`config.mk`:
```
export PLATFORM = asap7
export DESIGN_NAME = count_wrap_monitor
export DESIGN_NICKNAME = d
export VERILOG_FILES = /design/src/rtl/count_wrap_pkg.sv /design/src/rtl/wrap_period_timer.sv /design/src/rtl/count_wrap_monitor.sv
export SDC_FILE = /design/constraint.sdc
export NUM_CORES = 1
export LEC_CHECK = 0
export BUFFER_PORTS_ARGS = -buffer_cell BUFx2_ASAP7_75t_R
export CORE_UTILIZATION = 60
export CORNER = WC
export DETAILED_ROUTE_END_ITERATION = 10
export GPL_ROUTABILITY_DRIVEN = 0
export GPL_TIMING_DRIVEN = 0
export PLACE_DENSITY = 0.84
export SYNTH_ARGS = -nofsm -noshare
export SYNTH_HDL_FRONTEND = slang
export SYNTH_SLANG_ARGS = --single-unit
```
`constraint.sdc`:
```
# times in ps, capacitances in fF
create_clock -name clk -period 1050 [get_ports clk]
set_input_delay 52.5 -clock clk [delete_from_list [all_inputs] [get_ports clk]]
set_output_delay 52.5 -clock clk [all_outputs]
set_load 2 [all_outputs]
```
`src/rtl/count_wrap_pkg.sv`:
```
// -----------------------------------------------------------------------------
// count_wrap_pkg
// Shared types and helpers for count_wrap_monitor.
//   state_t : monitor FSM states (INIT captures a reference, TRACK classifies)
//   step_t  : per-cycle classification of a count transition
//   mod_inc / mod_dec : +1 / -1 modulo n, used to predict legal next counts
// -----------------------------------------------------------------------------
package count_wrap_pkg;

    typedef enum logic {
        INIT  = 1'b0,
        TRACK = 1'b1
    } state_t;

    typedef enum logic [1:0] {
        HOLD    = 2'd0,
        STEP_UP = 2'd1,
        STEP_DN = 2'd2,
        JUMP    = 2'd3
    } step_t;

    // (value + 1) mod n. The monitored count is at most 2^W-1 <= 2n-2, so a
    // single conditional subtraction fully reduces the sum.
    function automatic logic [31:0] mod_inc(input logic [31:0] value,
                                            input logic [31:0] n);
        logic [31:0] sum;
        sum = value + 32'd1;
        return (sum >= n) ? (sum - n) : sum;
    endfunction

    // (value + n - 1) mod n. With value <= 2n-2 the sum stays below 3n, so two
    // conditional subtractions fully reduce it.
    function automatic logic [31:0] mod_dec(input logic [31:0] value,
                                            input logic [31:0] n);
        logic [31:0] sum;
        sum = value + n - 32'd1;
        sum = (sum >= n) ? (sum - n) : sum;
        return (sum >= n) ? (sum - n) : sum;
    endfunction

endpackage

```
`src/rtl/wrap_period_timer.sv`:
```
// -----------------------------------------------------------------------------
// wrap_period_timer
// Measures the number of clock cycles between consecutive wraps.
// A free-running saturating timer restarts at 1 on every wrap, so at the next
// wrap it holds exactly the cycle distance between the two wraps. The first
// wrap after reset/clr only arms the measurement.
// Ports:
//   clk          in   clock
//   rst          in   asynchronous active-high reset
//   clr          in   synchronous clear: zero period, disarm
//   wrap         in   a wrap is being registered on this edge
//   period       out  [PW] cycles between the last two wraps (registered)
//   period_valid out  one-cycle pulse aligned with the wrap pulse
// -----------------------------------------------------------------------------
module wrap_period_timer #(
    parameter int unsigned PW = 16
) (
    input  logic          clk,
    input  logic          rst,
    input  logic          clr,
    input  logic          wrap,
    output logic [PW-1:0] period,
    output logic          period_valid
);

    localparam logic [PW-1:0] TIMER_MAX = {PW{1'b1}};
    localparam logic [PW-1:0] TIMER_ONE = PW'(32'd1);

    logic [PW-1:0] timer_r;
    logic [PW-1:0] timer_nxt_s;
    logic          armed_r;
    logic          armed_nxt_s;
    logic [PW-1:0] period_nxt_s;
    logic          period_valid_nxt_s;

    // Next-state logic for timer, arming flag and latched period.
    always_comb begin
        timer_nxt_s        = timer_r;
        armed_nxt_s        = armed_r;
        period_nxt_s       = period;
        period_valid_nxt_s = 1'b0;
        if (clr) begin
            timer_nxt_s  = {PW{1'b0}};
            armed_nxt_s  = 1'b0;
            period_nxt_s = {PW{1'b0}};
        end else if (wrap) begin
            timer_nxt_s = TIMER_ONE;
            armed_nxt_s = 1'b1;
            if (armed_r) begin
                period_nxt_s       = timer_r;
                period_valid_nxt_s = 1'b1;
            end else begin
                period_nxt_s = period;
            end
        end else if (timer_r != TIMER_MAX) begin
            timer_nxt_s = timer_r + TIMER_ONE;
        end else begin
            timer_nxt_s = timer_r;
        end
    end

    // State and output registers.
    always_ff @(posedge clk or posedge rst) begin
        if (rst) begin
            timer_r      <= {PW{1'b0}};
            armed_r      <= 1'b0;
            period       <= {PW{1'b0}};
            period_valid <= 1'b0;
        end else begin
            timer_r      <= timer_nxt_s;
            armed_r      <= armed_nxt_s;
            period       <= period_nxt_s;
            period_valid <= period_valid_nxt_s;
        end
    end

endmodule

```
`src/rtl/count_wrap_monitor.sv`:
```
// -----------------------------------------------------------------------------
// count_wrap_monitor
// Passive observer of a mod-N up/down counter. Every cycle it classifies the
// transition prev_count -> count_in as HOLD, STEP_UP, STEP_DN or JUMP, emits
// one-cycle wrap and direction-change pulses, keeps a saturating wrap tally and
// a sticky illegal-jump flag. All outputs are registered.
// Optional build macro: COUNT_WRAP_PERIOD_EN adds period / period_valid
// (cycles between consecutive wraps).
// Ports:
//   clk          in   clock shared with the counter
//   rst          in   asynchronous active-high reset
//   count_in     in   [W] monitored counter value
//   up_down      in   counter direction (1 = up)
//   clr          in   synchronous clear of statistics, re-arms (INIT)
//   wrap_up      out  pulse: N-1 -> 0 seen
//   wrap_dn      out  pulse: 0 -> N-1 seen
//   dir_change   out  pulse: up_down toggled
//   wrap_cnt     out  [WRAPW] saturating wrap tally
//   wrap_sat     out  sticky: wrap_cnt reached its maximum
//   err_jump     out  sticky: illegal transition seen
//   period       out  [PW] cycles between wraps (COUNT_WRAP_PERIOD_EN only)
//   period_valid out  pulse with a new period (COUNT_WRAP_PERIOD_EN only)
// -----------------------------------------------------------------------------
module count_wrap_monitor
    import count_wrap_pkg::*;
#(
    parameter int unsigned N     = 16,
    parameter int unsigned W     = $clog2(N),
    parameter int unsigned WRAPW = 8
`ifdef COUNT_WRAP_PERIOD_EN
    ,
    parameter int unsigned PW    = 16
`endif
) (
    input  logic             clk,
    input  logic             rst,
    input  logic [W-1:0]     count_in,
    input  logic             up_down,
    input  logic             clr,
    output logic             wrap_up,
    output logic             wrap_dn,
    output logic             dir_change,
    output logic [WRAPW-1:0] wrap_cnt,
    output logic             wrap_sat,
    output logic             err_jump
`ifdef COUNT_WRAP_PERIOD_EN
    ,
    output logic [PW-1:0]    period,
    output logic             period_valid
`endif
);

    localparam logic [W-1:0]     LAST_COUNT = W'(N - 32'd1);
    localparam logic [W-1:0]     ZERO_COUNT = {W{1'b0}};
    localparam logic [WRAPW-1:0] WRAP_MAX   = {WRAPW{1'b1}};
    localparam logic [WRAPW-1:0] WRAP_ONE   = WRAPW'(32'd1);

    state_t           state_r;
    state_t           state_nxt_s;
    logic [W-1:0]     prev_count_r;
    logic [W-1:0]     prev_count_nxt_s;
    logic             prev_dir_r;
    logic             prev_dir_nxt_s;

    // Predictions are kept 32 bits wide so a count at 2^W-1 never aliases
    // back to 0 the way a W-bit increment would.
    logic [31:0]      count_ext_s;
    logic [31:0]      inc_s;
    logic [31:0]      dec_s;
    step_t            step_s;

    logic             wrap_up_nxt_s;
    logic             wrap_dn_nxt_s;
    logic             dir_change_nxt_s;
    logic [WRAPW-1:0] wrap_cnt_nxt_s;
    logic             wrap_sat_nxt_s;
    logic             err_jump_nxt_s;

    assign count_ext_s = 32'(count_in);
    assign inc_s       = mod_inc(32'(prev_count_r), N);
    assign dec_s       = mod_dec(32'(prev_count_r), N);

    // Classify the transition prev_count -> count_in. HOLD is checked first,
    // so a counter parked at any value (even >= N) raises no event.
    always_comb begin
        step_s = JUMP;
        if (count_in == prev_count_r) begin
            step_s = HOLD;
        end else if (count_ext_s == inc_s) begin
            step_s = STEP_UP;
        end else if (count_ext_s == dec_s) begin
            step_s = STEP_DN;
        end else begin
            step_s = JUMP;
        end
    end

    // FSM next state, reference update and next values of all outputs.
    always_comb begin
        state_nxt_s      = state_r;
        prev_count_nxt_s = prev_count_r;
        prev_dir_nxt_s   = prev_dir_r;
        wrap_up_nxt_s    = 1'b0;
        wrap_dn_nxt_s    = 1'b0;
        dir_change_nxt_s = 1'b0;
        wrap_cnt_nxt_s   = wrap_cnt;
        wrap_sat_nxt_s   = wrap_sat;
        err_jump_nxt_s   = err_jump;
        if (clr) begin
            // The sample on the clr edge is discarded; INIT recaptures.
            state_nxt_s      = INIT;
            prev_count_nxt_s = ZERO_COUNT;
            prev_dir_nxt_s   = 1'b0;
            wrap_cnt_nxt_s   = {WRAPW{1'b0}};
            wrap_sat_nxt_s   = 1'b0;
            err_jump_nxt_s   = 1'b0;
        end else begin
            case (state_r)
                INIT: begin
                    state_nxt_s      = TRACK;
                    prev_count_nxt_s = count_in;
                    prev_dir_nxt_s   = up_down;
                end
                TRACK: begin
                    wrap_up_nxt_s    = (step_s == STEP_UP) && (prev_count_r == LAST_COUNT);
                    wrap_dn_nxt_s    = (step_s == STEP_DN) && (prev_count_r == ZERO_COUNT);
                    dir_change_nxt_s = (up_down != prev_dir_r);
                    err_jump_nxt_s   = err_jump || (step_s == JUMP);
                    if ((wrap_up_nxt_s || wrap_dn_nxt_s) && (wrap_cnt != WRAP_MAX)) begin
                        wrap_cnt_nxt_s = wrap_cnt + WRAP_ONE;
                    end else begin
                        wrap_cnt_nxt_s = wrap_cnt;
                    end
                    wrap_sat_nxt_s   = wrap_sat || (wrap_cnt_nxt_s == WRAP_MAX);
                    // Always follow the counter, even after a jump, so
                    // tracking resynchronises on the next cycle.
                    prev_count_nxt_s = count_in;
                    prev_dir_nxt_s   = up_down;
                end
                default: begin
                    state_nxt_s = INIT;
                end
            endcase
        end
    end

    // State, reference and output registers.
    always_ff @(posedge clk or posedge rst) begin
        if (rst) begin
            state_r      <= INIT;
            prev_count_r <= ZERO_COUNT;
            prev_dir_r   <= 1'b0;
            wrap_up      <= 1'b0;
            wrap_dn      <= 1'b0;
            dir_change   <= 1'b0;
            wrap_cnt     <= {WRAPW{1'b0}};
            wrap_sat     <= 1'b0;
            err_jump     <= 1'b0;
        end else begin
            state_r      <= state_nxt_s;
            prev_count_r <= prev_count_nxt_s;
            prev_dir_r   <= prev_dir_nxt_s;
            wrap_up      <= wrap_up_nxt_s;
            wrap_dn      <= wrap_dn_nxt_s;
            dir_change   <= dir_change_nxt_s;
            wrap_cnt     <= wrap_cnt_nxt_s;
            wrap_sat     <= wrap_sat_nxt_s;
            err_jump     <= err_jump_nxt_s;
        end
    end

`ifdef COUNT_WRAP_PERIOD_EN
    logic wrap_evt_s;

    assign wrap_evt_s = wrap_up_nxt_s || wrap_dn_nxt_s;

    wrap_period_timer #(
        .PW (PW)
    ) u_period_timer (
        .clk          (clk),
        .rst          (rst),
        .clr          (clr),
        .wrap         (wrap_evt_s),
        .period       (period),
        .period_valid (period_valid)
    );
`endif

endmodule

```
==> reports/results.tsv, run 1 <==
stage	metric	value	unit
worst_setup_path	Worst path max stage delay	132	ps
global_route	vias in the first global route	1263	
timing	RSZ-0062 raised after global routing	false	
cts	Num CTS Buffers	3	
global_route	largest net degree at the start of global routing	20	
timing	Slew Limit Fails	0	
finish	Area growth, synth to finish	20.1	%
floorplan	height of the die	7.60	microns
worst_setup_path	Worst Setup End Kind	flop	
floorplan	I/O Pins	21	
worst_setup_path	Critical Path, Cell by Cell	OR4x1 -> OA211x2 -> OA31x2 -> AOI22x1 -> OR5x1 -> XNOR2x1 -> AND2x4	
synth	fraction of registers with async set/reset	100	%
route	Via density	6.17	
worst_setup_path	Crit path buffers/inverters	0	
synth	Seq/Total Area, Yosys	38.3	%
cts	H-Tree Level Count	1	
worst_setup_path	Critical R2R Capture	wrap_cnt[6]	
route	# DRC	0	
timing	Setup TNS	0	ps
cts	clk slew on worst S/H paths	57	ps
cts	worst-skew pair later-pin latency	71	ps
synth	Synth top area share	38.3	%
worst_setup_path	crit path to	wrap_cnt[6]	
timing	fin crit period	542	ps
place	PortBufs	19	
floorplan	row count	20	
route	first-pass detailed-route iteration total	2	
cts	clock sink count	19	
timing	Max Clock Skew	7.47	ps
worst_setup_path	reg2reg path depth	7	
global_route	global-route wire length before repair	534	microns
worst_setup_path	Critical Path Start Type	flop	
timing	Finish-stage setup viols	0	
worst_setup_path	R2R setup slack	508	ps
route	Iteration-0 DRC Markers	59	
hold_path	Hold Crit Class	input port to flop	
route	WL/cell	1.45	microns
outcome	status	finished clean	
power_and_ir_drop	PD cells	1160	nW/um^2
route	DR vias	1326	
cts	cts repair resizes	0	
global_route	Total GRT Usage	6.99	%
power_and_ir_drop	Lkg Pwr	240	nW
synth	Mapped Area	18.8	sq um
finish	fin area	22.6	sq um
cts	CTS root buf	BUFx2	
timing	Worst Max-Slew Pin Slew	242	ps
cts	CTS Buffer Depth	2	
synth	cells after synthesis	132	
timing	worst hold slack	10.4	ps
synth	Synth cell types	36	
place	DP Area	22.2	sq um
floorplan	die area	57.8	sq um
synth	Synth area leaders	DFFASRHQNx1 (38%), XNOR2x1 (5.6%), INVx1 (4.9%)	
floorplan	Core Area	30.0	sq um
worst_setup_path	crit path DAT	594	ps
cts	TritonCTS clock tree	done	
worst_setup_path	Critical Path Fanout Max	9	
synth	post-synth top area cell	DFFASRHQNx1	
timing	endpoints failing hold	0	
power_and_ir_drop	Worst VDD drop	0.906	mV
timing	Slew HR	24.3	%
timing	FMAX	1.84	GHz
worst_setup_path	slowest CP cell	DFFASRHQNx1	
synth	Warnings, synthesis	1	
finish	Fillers	150	
floorplan	die span in x	7.60	microns
route	total routed wirelength	312	microns
hold_path	hold path depth	2	
worst_setup_path	worst setup path class	flop to flop	
finish	# nets final	184	
synth	syn_area_per_cell	0.143	sq um
worst_setup_path	family with the most delay on the worst path	simple AND/OR/NAND/NOR gates	
job	Max Cap Viol	0	
worst_setup_path	Critical Path Start	wrap_cnt[1]	
finish	FF+latch area	7.20	sq um
synth	Synth top cells by count	INVx1 (21), DFFASRHQNx1 (19), AND2x2 (10)	
worst_setup_path	WP depth	7	
synth	ys flop type	DFFASRHQNx1	
worst_setup_path	reg-to-reg critical path startpoint	wrap_cnt[1]	
synth	FF+latch count, synth	19	
synth	most common cell in the netlist	INVx1	
finish	share of cells above drive strength 1	36.6	%
finish	area of the multi-input gates	9.72	sq um
timing	final worst-path cycle share	51.7	%
floorplan	Initial Util	62.7	%
finish	ant diodes	0	
global_route	GRT overflow	0	
place	DPL Wire Length	243	microns
worst_setup_path	Crit path required time	1102	ps
route	Final ANT Viol Nets	0	
-- how the worst min path moves through the flow --
stage	from	endpoint	slack (ps)
2_1_floorplan	count_in[0]	prev_count_r[0]	60
3_3_place_gp	clr	wrap_sat	82
3_5_place_dp	clr	wrap_sat	83
4_1_cts	up_down	prev_dir_r	2
5_1_grt	count_in[3]	prev_count_r[3]	8
6_report	count_in[3]	prev_count_r[3]	10
-- registers in the layout, summed over array words and instances, names as in the netlist --
name,cells
dir_change,1
err_jump,1
prev_count_r,4
prev_dir_r,1
state_r,1
wrap_cnt,8
wrap_dn,1
wrap_sat,1
wrap_up,1
-- report_power, final --
group | leakage, nW | internal, mW | total (mW) | switching (mW)
Sequential | 37.2 | 0.0107 | 0.0109 | 0.000221
Combinational | 198 | 0.00300 | 0.00702 | 0.00382
Clock | 4.24 | 0.00271 | 0.00838 | 0.00566
-- per-stage QoR --
step	setup WS, ps	cells	utilization, %	total power [mW]
6_report	508	215	75.3	0.0263
4_1_cts	509	214	75.0	0.0264
3_5_place_dp	515	209	73.8	0.0182
2_1_floorplan	548	150	-	0.0169
5_1_grt	490	215	75.3	0.0274
3_3_place_gp	521	209	73.8	0.0180
-- area by class of cell --
| cell class | count | share of cell area, % |
|---|---|---|
| tie | 19 | 3.68 |
| sequential | 19 | 31.9 |
| multi-input combinational | 83 | 43.0 |
| tap | 40 | 5.16 |
| inverter | 21 | 4.06 |
| timing repair buffer | 21 | 6.77 |
| clock buffer | 3 | 0.967 |
| buffer | 8 | 4.13 |
| clock inverter | 1 | 0.387 |
-- placed cells by master, fill, tap and decap left out, drive strengths merged, types with 2 or more instances in the layout --
master,Yosys,layout
XOR2,4,4
NAND2,3,3
BUF,8,32
XNOR2,8,8
NOR3,2,2
AND2,12,12
NOR2,7,7
AO221,2,2
AO21,4,4
DFFASRHQN,19,19
AND4,4,4
OR4,8,8
TIEHI,1,19
INV,21,22
NAND3,3,3
OR3,5,5
OAI21,2,2
OR2,5,5
OR5,2,2
AND3,2,2
AO32,2,2
OA21,2,2
-- layer usage --
layer  vias to the layer above  track usage (%)  wire length (microns)
M7                           -                0                      0
M6                           0                0                      0
M5                           0             2.62                     11
M4                          15             2.00                     27
M3                          76             14.7                    166
M2                         743             14.9                    106
M1                         492                -                      -
-- what timing repair did --
action,CTS,global route
hold buffers,1,1
setup buffers,0,0
hold endpoints to repair,2,1
-- logic make-up after synthesis --
family / count (synthesis) / synth area share, %
flops: 19 / 38.3
buf+inv: 29 / 9.84
other cells: 1 / 0.232
simple gates: 53 / 28.7
compound gates: 18 / 12.2
xor+xnor: 12 / 10.8
Note: power is estimated with default switching activity, not from simulation.
==> run 2, diff against run 1 <==
Settings changed: ABC_AREA from default to 1, CORE_UTILIZATION 60 to 58, PLACE_DENSITY 0.84 to 0.82.
Clock period 1050 ps to 552 ps, I/O delays scaled along.
==> run 2 against run 1 <==
  * Highest routed layer unchanged
  * Non-clock buffer count increased by 2
  * Clock power increased by 83%
  * Sequential cell count unchanged
  * Synthesized cell count increased by 14%
  * Clock skew decreased by 1.8 ps
==> reports/results.tsv, run 2 <==
stage	metric	value	unit
worst_setup_path	Critical Path Start	wrap_cnt[0]	
timing	FMAX	2.03	GHz
synth	Synth top cells by count	INVx1 (21), DFFASRHQNx1 (19), NOR2x1 (18)	
finish	Largest regs	wrap_cnt x8, prev_count_r x4	
place	pre-CTS WS	67.1	ps
synth	Warnings, synthesis	1	
route	M4 Wirelength	31	microns
outcome	status	finished clean	
global_route	global-route wire length before repair	560	microns
route	DR vias	1317	
floorplan	die area	62.6	sq um
finish	commonest non-fill, non-tap cell in the layout	BUFx2	
synth	Mapped Area	20.3	sq um
synth	Seq/Total Area, Yosys	35.5	%
finish	most frequent cells in the layout	BUFx2 (33), INVx1 (21), DFFASRHQNx1 (19), TIEHIx1 (19), NOR2x1 (18)	
synth	Synth top area share	35.5	%
worst_setup_path	Critical Path Start Type	flop	
cts	clock sink count	19	
global_route	Total GRT Usage	7.22	%
floorplan	die span in x	7.92	microns
route	Via density	5.44	
timing	Finish-stage setup viols	0	
worst_setup_path	Worst path max stage delay	124	ps
job	Max Cap Viol	0	
finish	share of cells above drive strength 1	34.5	%
route	# DRC	0	
worst_setup_path	crit path DAT	534	ps
power_and_ir_drop	Worst VDD drop	1.70	mV
floorplan	height of the die	7.92	microns
power_and_ir_drop	Lkg Pwr	247	nW
worst_setup_path	reg-to-reg critical path startpoint	wrap_cnt[0]	
place	PortBufs	20	
global_route	largest net degree at the start of global routing	20	
finish	Most flops, register	wrap_cnt	
timing	RSZ-0062 raised after global routing	false	
finish	Core Util, Final	73.6	%
timing	Slew Limit Fails	0	
worst_setup_path	crit-path most repeated cell	AND3x1	
global_route	vias in the first global route	1335	
hold_path	hold path depth	3	
floorplan	row count	21	
route	WL M3	171	microns
worst_setup_path	Crit path required time	594	ps
hold_path	min-delay src	count_in[2]	
timing	Max Clock Skew	5.69	ps
timing	fin crit period	492	ps
worst_setup_path	reg2reg path depth	9	
cts	CTS root buf	BUFx2	
route	Iteration-0 DRC Markers	17	
worst_setup_path	Critical Path, Cell by Cell	NOR2x1 -> AND3x1 -> AND3x1 -> INVx1 -> NAND2x1 -> AOI21x1 -> XOR2x2 -> NAND3x1 -> OAI21x1	
route	total routed wirelength	326	microns
worst_setup_path	worst setup path class	flop to flop	
worst_setup_path	slowest CP cell	DFFASRHQNx1	
synth	syn_area_per_cell	0.134	sq um
place	DP Area	23.8	sq um
power_and_ir_drop	PD cells	2220	nW/um^2
synth	fraction of registers with async set/reset	100	%
cts	post-CTS setup buffer count	0	
cts	worst-skew pair later-pin latency	67	ps
timing	Worst Max-Slew Pin Slew	241	ps
route	WL/cell	1.35	microns
cts	Num CTS Buffers	3	
route	Final ANT Viol Nets	0	
timing	endpoints failing hold	0	
floorplan	I/O Pins	21	
finish	Area growth, synth to finish	21.1	%
synth	post-synth top area cell	DFFASRHQNx1	
route	wl on M2	111	microns
timing	Setup TNS	0	ps
route	first-pass detailed-route iteration total	2	
synth	most common cell in the netlist	INVx1	
worst_setup_path	Critical Path Fanout Max	6	
finish	fin area	24.6	sq um
finish	ant diodes	0	
finish	# nets final	209	
synth	ys flop type	DFFASRHQNx1	
cts	cts repair resizes	0	
worst_setup_path	Worst Setup End Kind	flop	
cts	clk slew on worst S/H paths	50	ps
synth	Synth cell types	27	
finish	Largest register FFs	8	
global_route	GRT overflow	0	
place	DPL Wire Length	266	microns
cts	hold-fix buffers at CTS	7	
synth	Synth area leaders	DFFASRHQNx1 (35%), NOR2x1 (7.8%), XOR2x2 (7.1%)	
cts	CTS Buffer Depth	2	
timing	final worst slack	59.9	ps
timing	Slew HR	24.7	%
floorplan	Initial Util	60.8	%
synth	FF+latch count, synth	19	
floorplan	Core Area	33.4	sq um
cts	TritonCTS clock tree	done	
timing	final worst-path cycle share	89.2	%
cts	H-Tree Level Count	1	
synth	cells after synthesis	151	
hold_path	Hold Crit Class	input port to flop	
[run 2: cells by family after synthesis]
| kind of cell | count (synthesis) | synth area share, % |
|---|---|---|
| compound gates | 28 | 15.3 |
| xor+xnor | 15 | 12.0 |
| buf+inv | 30 | 8.12 |
| flops | 19 | 35.5 |
| other cells | 1 | 0.216 |
| simple gates | 58 | 28.9 |
[run 2: final cells by class]
type,instances,area (sq um)
multi-input cells,101,11.4
fillers,181,8.81
flip-flops and latches,19,7.20
repair buffers,27,1.97
well taps,42,1.22
inverters,26,1.21
tie cells,19,0.831
plain buffers,4,0.437
clock buffers,4,0.292
[run 2: worst paths after layout]
kind,to,slack (ps)
max in group asynchronous,wrap_up,488
worst min-delay path,prev_count_r[2],11
worst min register to register,err_jump,82
worst max register to register,wrap_sat,60
worst max-delay path,wrap_sat,60
min in group asynchronous,dir_change,14
[run 2: stage by stage]
step / instances / power, mW / hold slack [ps]
after floorplan: 169 / 0.0366 / 17.2
after global placement: 231 / 0.0388 / 52.1
after detailed placement: 231 / 0.0391 / 52.1
after CTS: 242 / 0.0549 / 9.84
after global routing: 242 / 0.0566 / 6.99
final: 242 / 0.0544 / 11.0
[run 2: worst max-delay path: cells and delay by family (launching register included)]
family                    cells  cell delay [ps]
AOI/OAI and AO/OA             2               42
xor gates and xnor gates      1               59
buffers and inverters         1               33
DFF                           1              124
and+or+nand+nor               5              206
[run 2: where the power goes]
group / total [mW] / switching, mW / leakage, nW / internal [mW]
sequential: 0.0211 / 0.000707 / 37.2 / 0.0203
combinational: 0.0180 / 0.00982 / 206 / 0.00798
clock: 0.0153 / 0.00959 / 3.77 / 0.00575
total: 0.0544 / 0.0201 / 247 / 0.0341
[run 2: metal layers]
metal | up-vias | part of all wire (%) | global-route usage (%)
M1 | 550 | - | -
M2 | 694 | 34 | 14.8
M3 | 59 | 52 | 15.9
M4 | 14 | 9.5 | 2.27
M5 | 0 | 3.4 | 2.14
M6 | 0 | 0 | 0
M7 | - | 0 | 0
==> run 3, diff against run 2 <==
Settings changed: CORE_ASPECT_RATIO from default to 0.8.
==> run 3 against run 2 <==
  * Critical endpoint unchanged
  * Largest cell class unchanged
  * Non-clock buffer count did not move
  * Combinational power barely moved
  * Hold slack improved by 1.9 ps
==> reports/results.tsv, run 3 (synthesized netlist as in run 2, its figures left out) <==
stage	metric	value	unit
outcome	status	finished clean	
power_and_ir_drop	Clock Power Share	27.3	%
hold_path	min-delay src	up_down	
finish	most frequent cells in the layout	BUFx2 (33), INVx1 (21), DFFASRHQNx1 (19), TIEHIx1 (19), NOR2x1 (18)	
floorplan	die span in x	8.61	microns
power_and_ir_drop	power share of the sequential group	39.1	%
finish	ant diodes	0	
power_and_ir_drop	Worst VDD drop	0.922	mV
worst_setup_path	reg2reg path depth	9	
timing	RSZ-0062 raised after global routing	false	
finish	Area growth, synth to finish	20.5	%
finish	Most flops, register	wrap_cnt	
timing	Finish-stage setup viols	0	
cts	TritonCTS clock tree	done	
global_route	grt M4 use	2.77	%
global_route	grt peak-use layer	M3	
floorplan	die area	62.8	sq um
cts	cts repair resizes	0	
route	Via density	5.72	
timing	Slew HR	23.6	%
worst_setup_path	crit path to	wrap_sat	
route	first-pass detailed-route iteration total	2	
finish	Largest register FFs	8	
finish	Largest regs	wrap_cnt x8, prev_count_r x4	
finish	share of cells above drive strength 1	34.5	%
worst_setup_path	Critical Path, Cell by Cell	XOR2x2 -> XOR2x2 -> NAND2x1 -> NOR3x1 -> OAI21x1 -> OAI21x1 -> NAND2x1 -> NAND2x1 -> OAI21x1	
floorplan	height of the die	7.29	microns
global_route	M3 usage	15.0	%
global_route	GRT overflow	0	
cts	clk slew on worst S/H paths	46	ps
place	PortBufs	20	
worst_setup_path	Worst path max stage delay	121	ps
route	WL/cell	1.35	microns
worst_setup_path	slowest CP cell	DFFASRHQNx1	
timing	fin crit period	490	ps
cts	H-Tree Level Count	1	
timing	Max Clock Skew	6.04	ps
place	DPL Wire Length	276	microns
worst_setup_path	Worst Setup End Kind	flop	
worst_setup_path	worst setup path class	flop to flop	
route	Final ANT Viol Nets	0	
hold_path	Hold Crit Class	input port to flop	
power_and_ir_drop	Lkg Pwr	247	nW
worst_setup_path	reg-to-reg critical path startpoint	prev_count_r[2]	
route	Iteration-0 DRC Markers	24	
place	pre-CTS WS	67.9	ps
global_route	global-route wire length before repair	560	microns
worst_setup_path	Crit path required time	592	ps
power_and_ir_drop	internal power	34.1	uW
power_and_ir_drop	Comb pwr share	33.6	%
worst_setup_path	R2R setup slack	62	ps
cts	hold-fix buffers at CTS	7	
global_route	Total GRT Usage	6.92	%
route	DR vias	1362	
route	total routed wirelength	321	microns
cts	Num CTS Buffers	3	
worst_setup_path	Critical R2R Capture	wrap_sat	
floorplan	Initial Util	60.5	%
cts	post-CTS setup buffer count	0	
timing	final worst-path cycle share	88.7	%
timing	Slew Limit Fails	0	
job	Max Cap Viol	0	
cts	CTS root buf	BUFx2	
worst_setup_path	Critical Path Start	prev_count_r[2]	
finish	commonest non-fill, non-tap cell in the layout	BUFx2	
timing	FMAX	2.04	GHz
power_and_ir_drop	Sw Share	36.4	%
timing	Setup TNS	0	ps
power_and_ir_drop	P_sw	19.6	uW
floorplan	I/O Pins	21	
global_route	routing usage on M2	14.5	%
cts	worst-skew pair later-pin latency	66	ps
route	# DRC	0	
global_route	vias in the first global route	1317	
timing	Worst Max-Slew Pin Slew	244	ps
global_route	largest net degree at the start of global routing	20	
finish	# nets final	209	
power_and_ir_drop	PD cells	2210	nW/um^2
cts	CTS Buffer Depth	2	
worst_setup_path	crit path DAT	529	ps
worst_setup_path	Critical Path Start Type	flop	
cts	clock sink count	19	
worst_setup_path	Critical Path Fanout Max	5	
timing	endpoints failing hold	0	
floorplan	Core Area	33.5	sq um
timing	final worst slack	62.3	ps
floorplan	row count	19	
## run 3: cell counts in the layout (fill, tap and decap cells not counted)
No cell type changed its count.
## run 3: worst min path at each step
| stage | endpoint | slack (ps) | depth (start not counted) |
|---|---|---|---|
| 6_report | prev_dir_r | 13 | 3 |
| 5_1_grt | prev_dir_r | 11 | 3 |
| 4_1_cts | prev_dir_r | 12 | 3 |
| 3_5_place_dp | err_jump | 51 | 2 |
| 3_3_place_gp | err_jump | 50 | 2 |
| 2_1_floorplan | err_jump | 17 | 1 |
## run 3: final cells by class
class | instances | area [sq um]
clock buffer | 4 | 0.292
inverter | 26 | 1.21
tie | 19 | 0.831
sequential | 19 | 7.20
tap | 38 | 1.11
buffer | 4 | 0.437
fill | 177 | 9.07
timing repair buffer | 27 | 1.97
multi-input combinational | 101 | 11.4
## run 3: critical path, delay by kind of cell (launching register included)
kind / cells / cell delay, ps
AOI/OAI and AO/OA: 3 / 100
xor gates and xnor gates: 2 / 127
DFF: 1 / 121
and+or+nand+nor: 4 / 113
## run 3: routing by layer
| layer | share of wire, % | up-vias | routed length [microns] |
|---|---|---|---|
| M2 | 35 | 716 | 112 |
| M3 | 51 | 86 | 164 |
| M6 | 0 | 0 | 0 |
| M4 | 12 | 12 | 37 |
| M5 | 1.9 | 0 | 6 |
| M1 | - | 548 | - |
| M7 | 0 | - | 0 |
## run 3: power groups by stage
stage / Sequential [mW] / Combinational, mW / Clock, mW
after detailed placement: 0.0217 / 0.0175 / 0
after floorplan: 0.0216 / 0.0149 / 0
after global routing: 0.0212 / 0.0189 / 0.0157
after global placement: 0.0217 / 0.0171 / 0
after CTS: 0.0211 / 0.0182 / 0.0151
final: 0.0211 / 0.0181 / 0.0148
## run 3: per-stage QoR
stage	utilization (%)	total power [mW]	std cells	hold WS [ps]	instance area [sq um]
finish	72.9	0.0540	238	12.8	24.5
global route	72.9	0.0557	238	10.5	24.5
CTS	72.9	0.0543	238	11.7	24.5
detailed placement	70.6	0.0393	227	50.9	23.6
global placement	70.6	0.0388	227	49.9	23.6
floorplan	-	0.0366	169	17.2	21.1
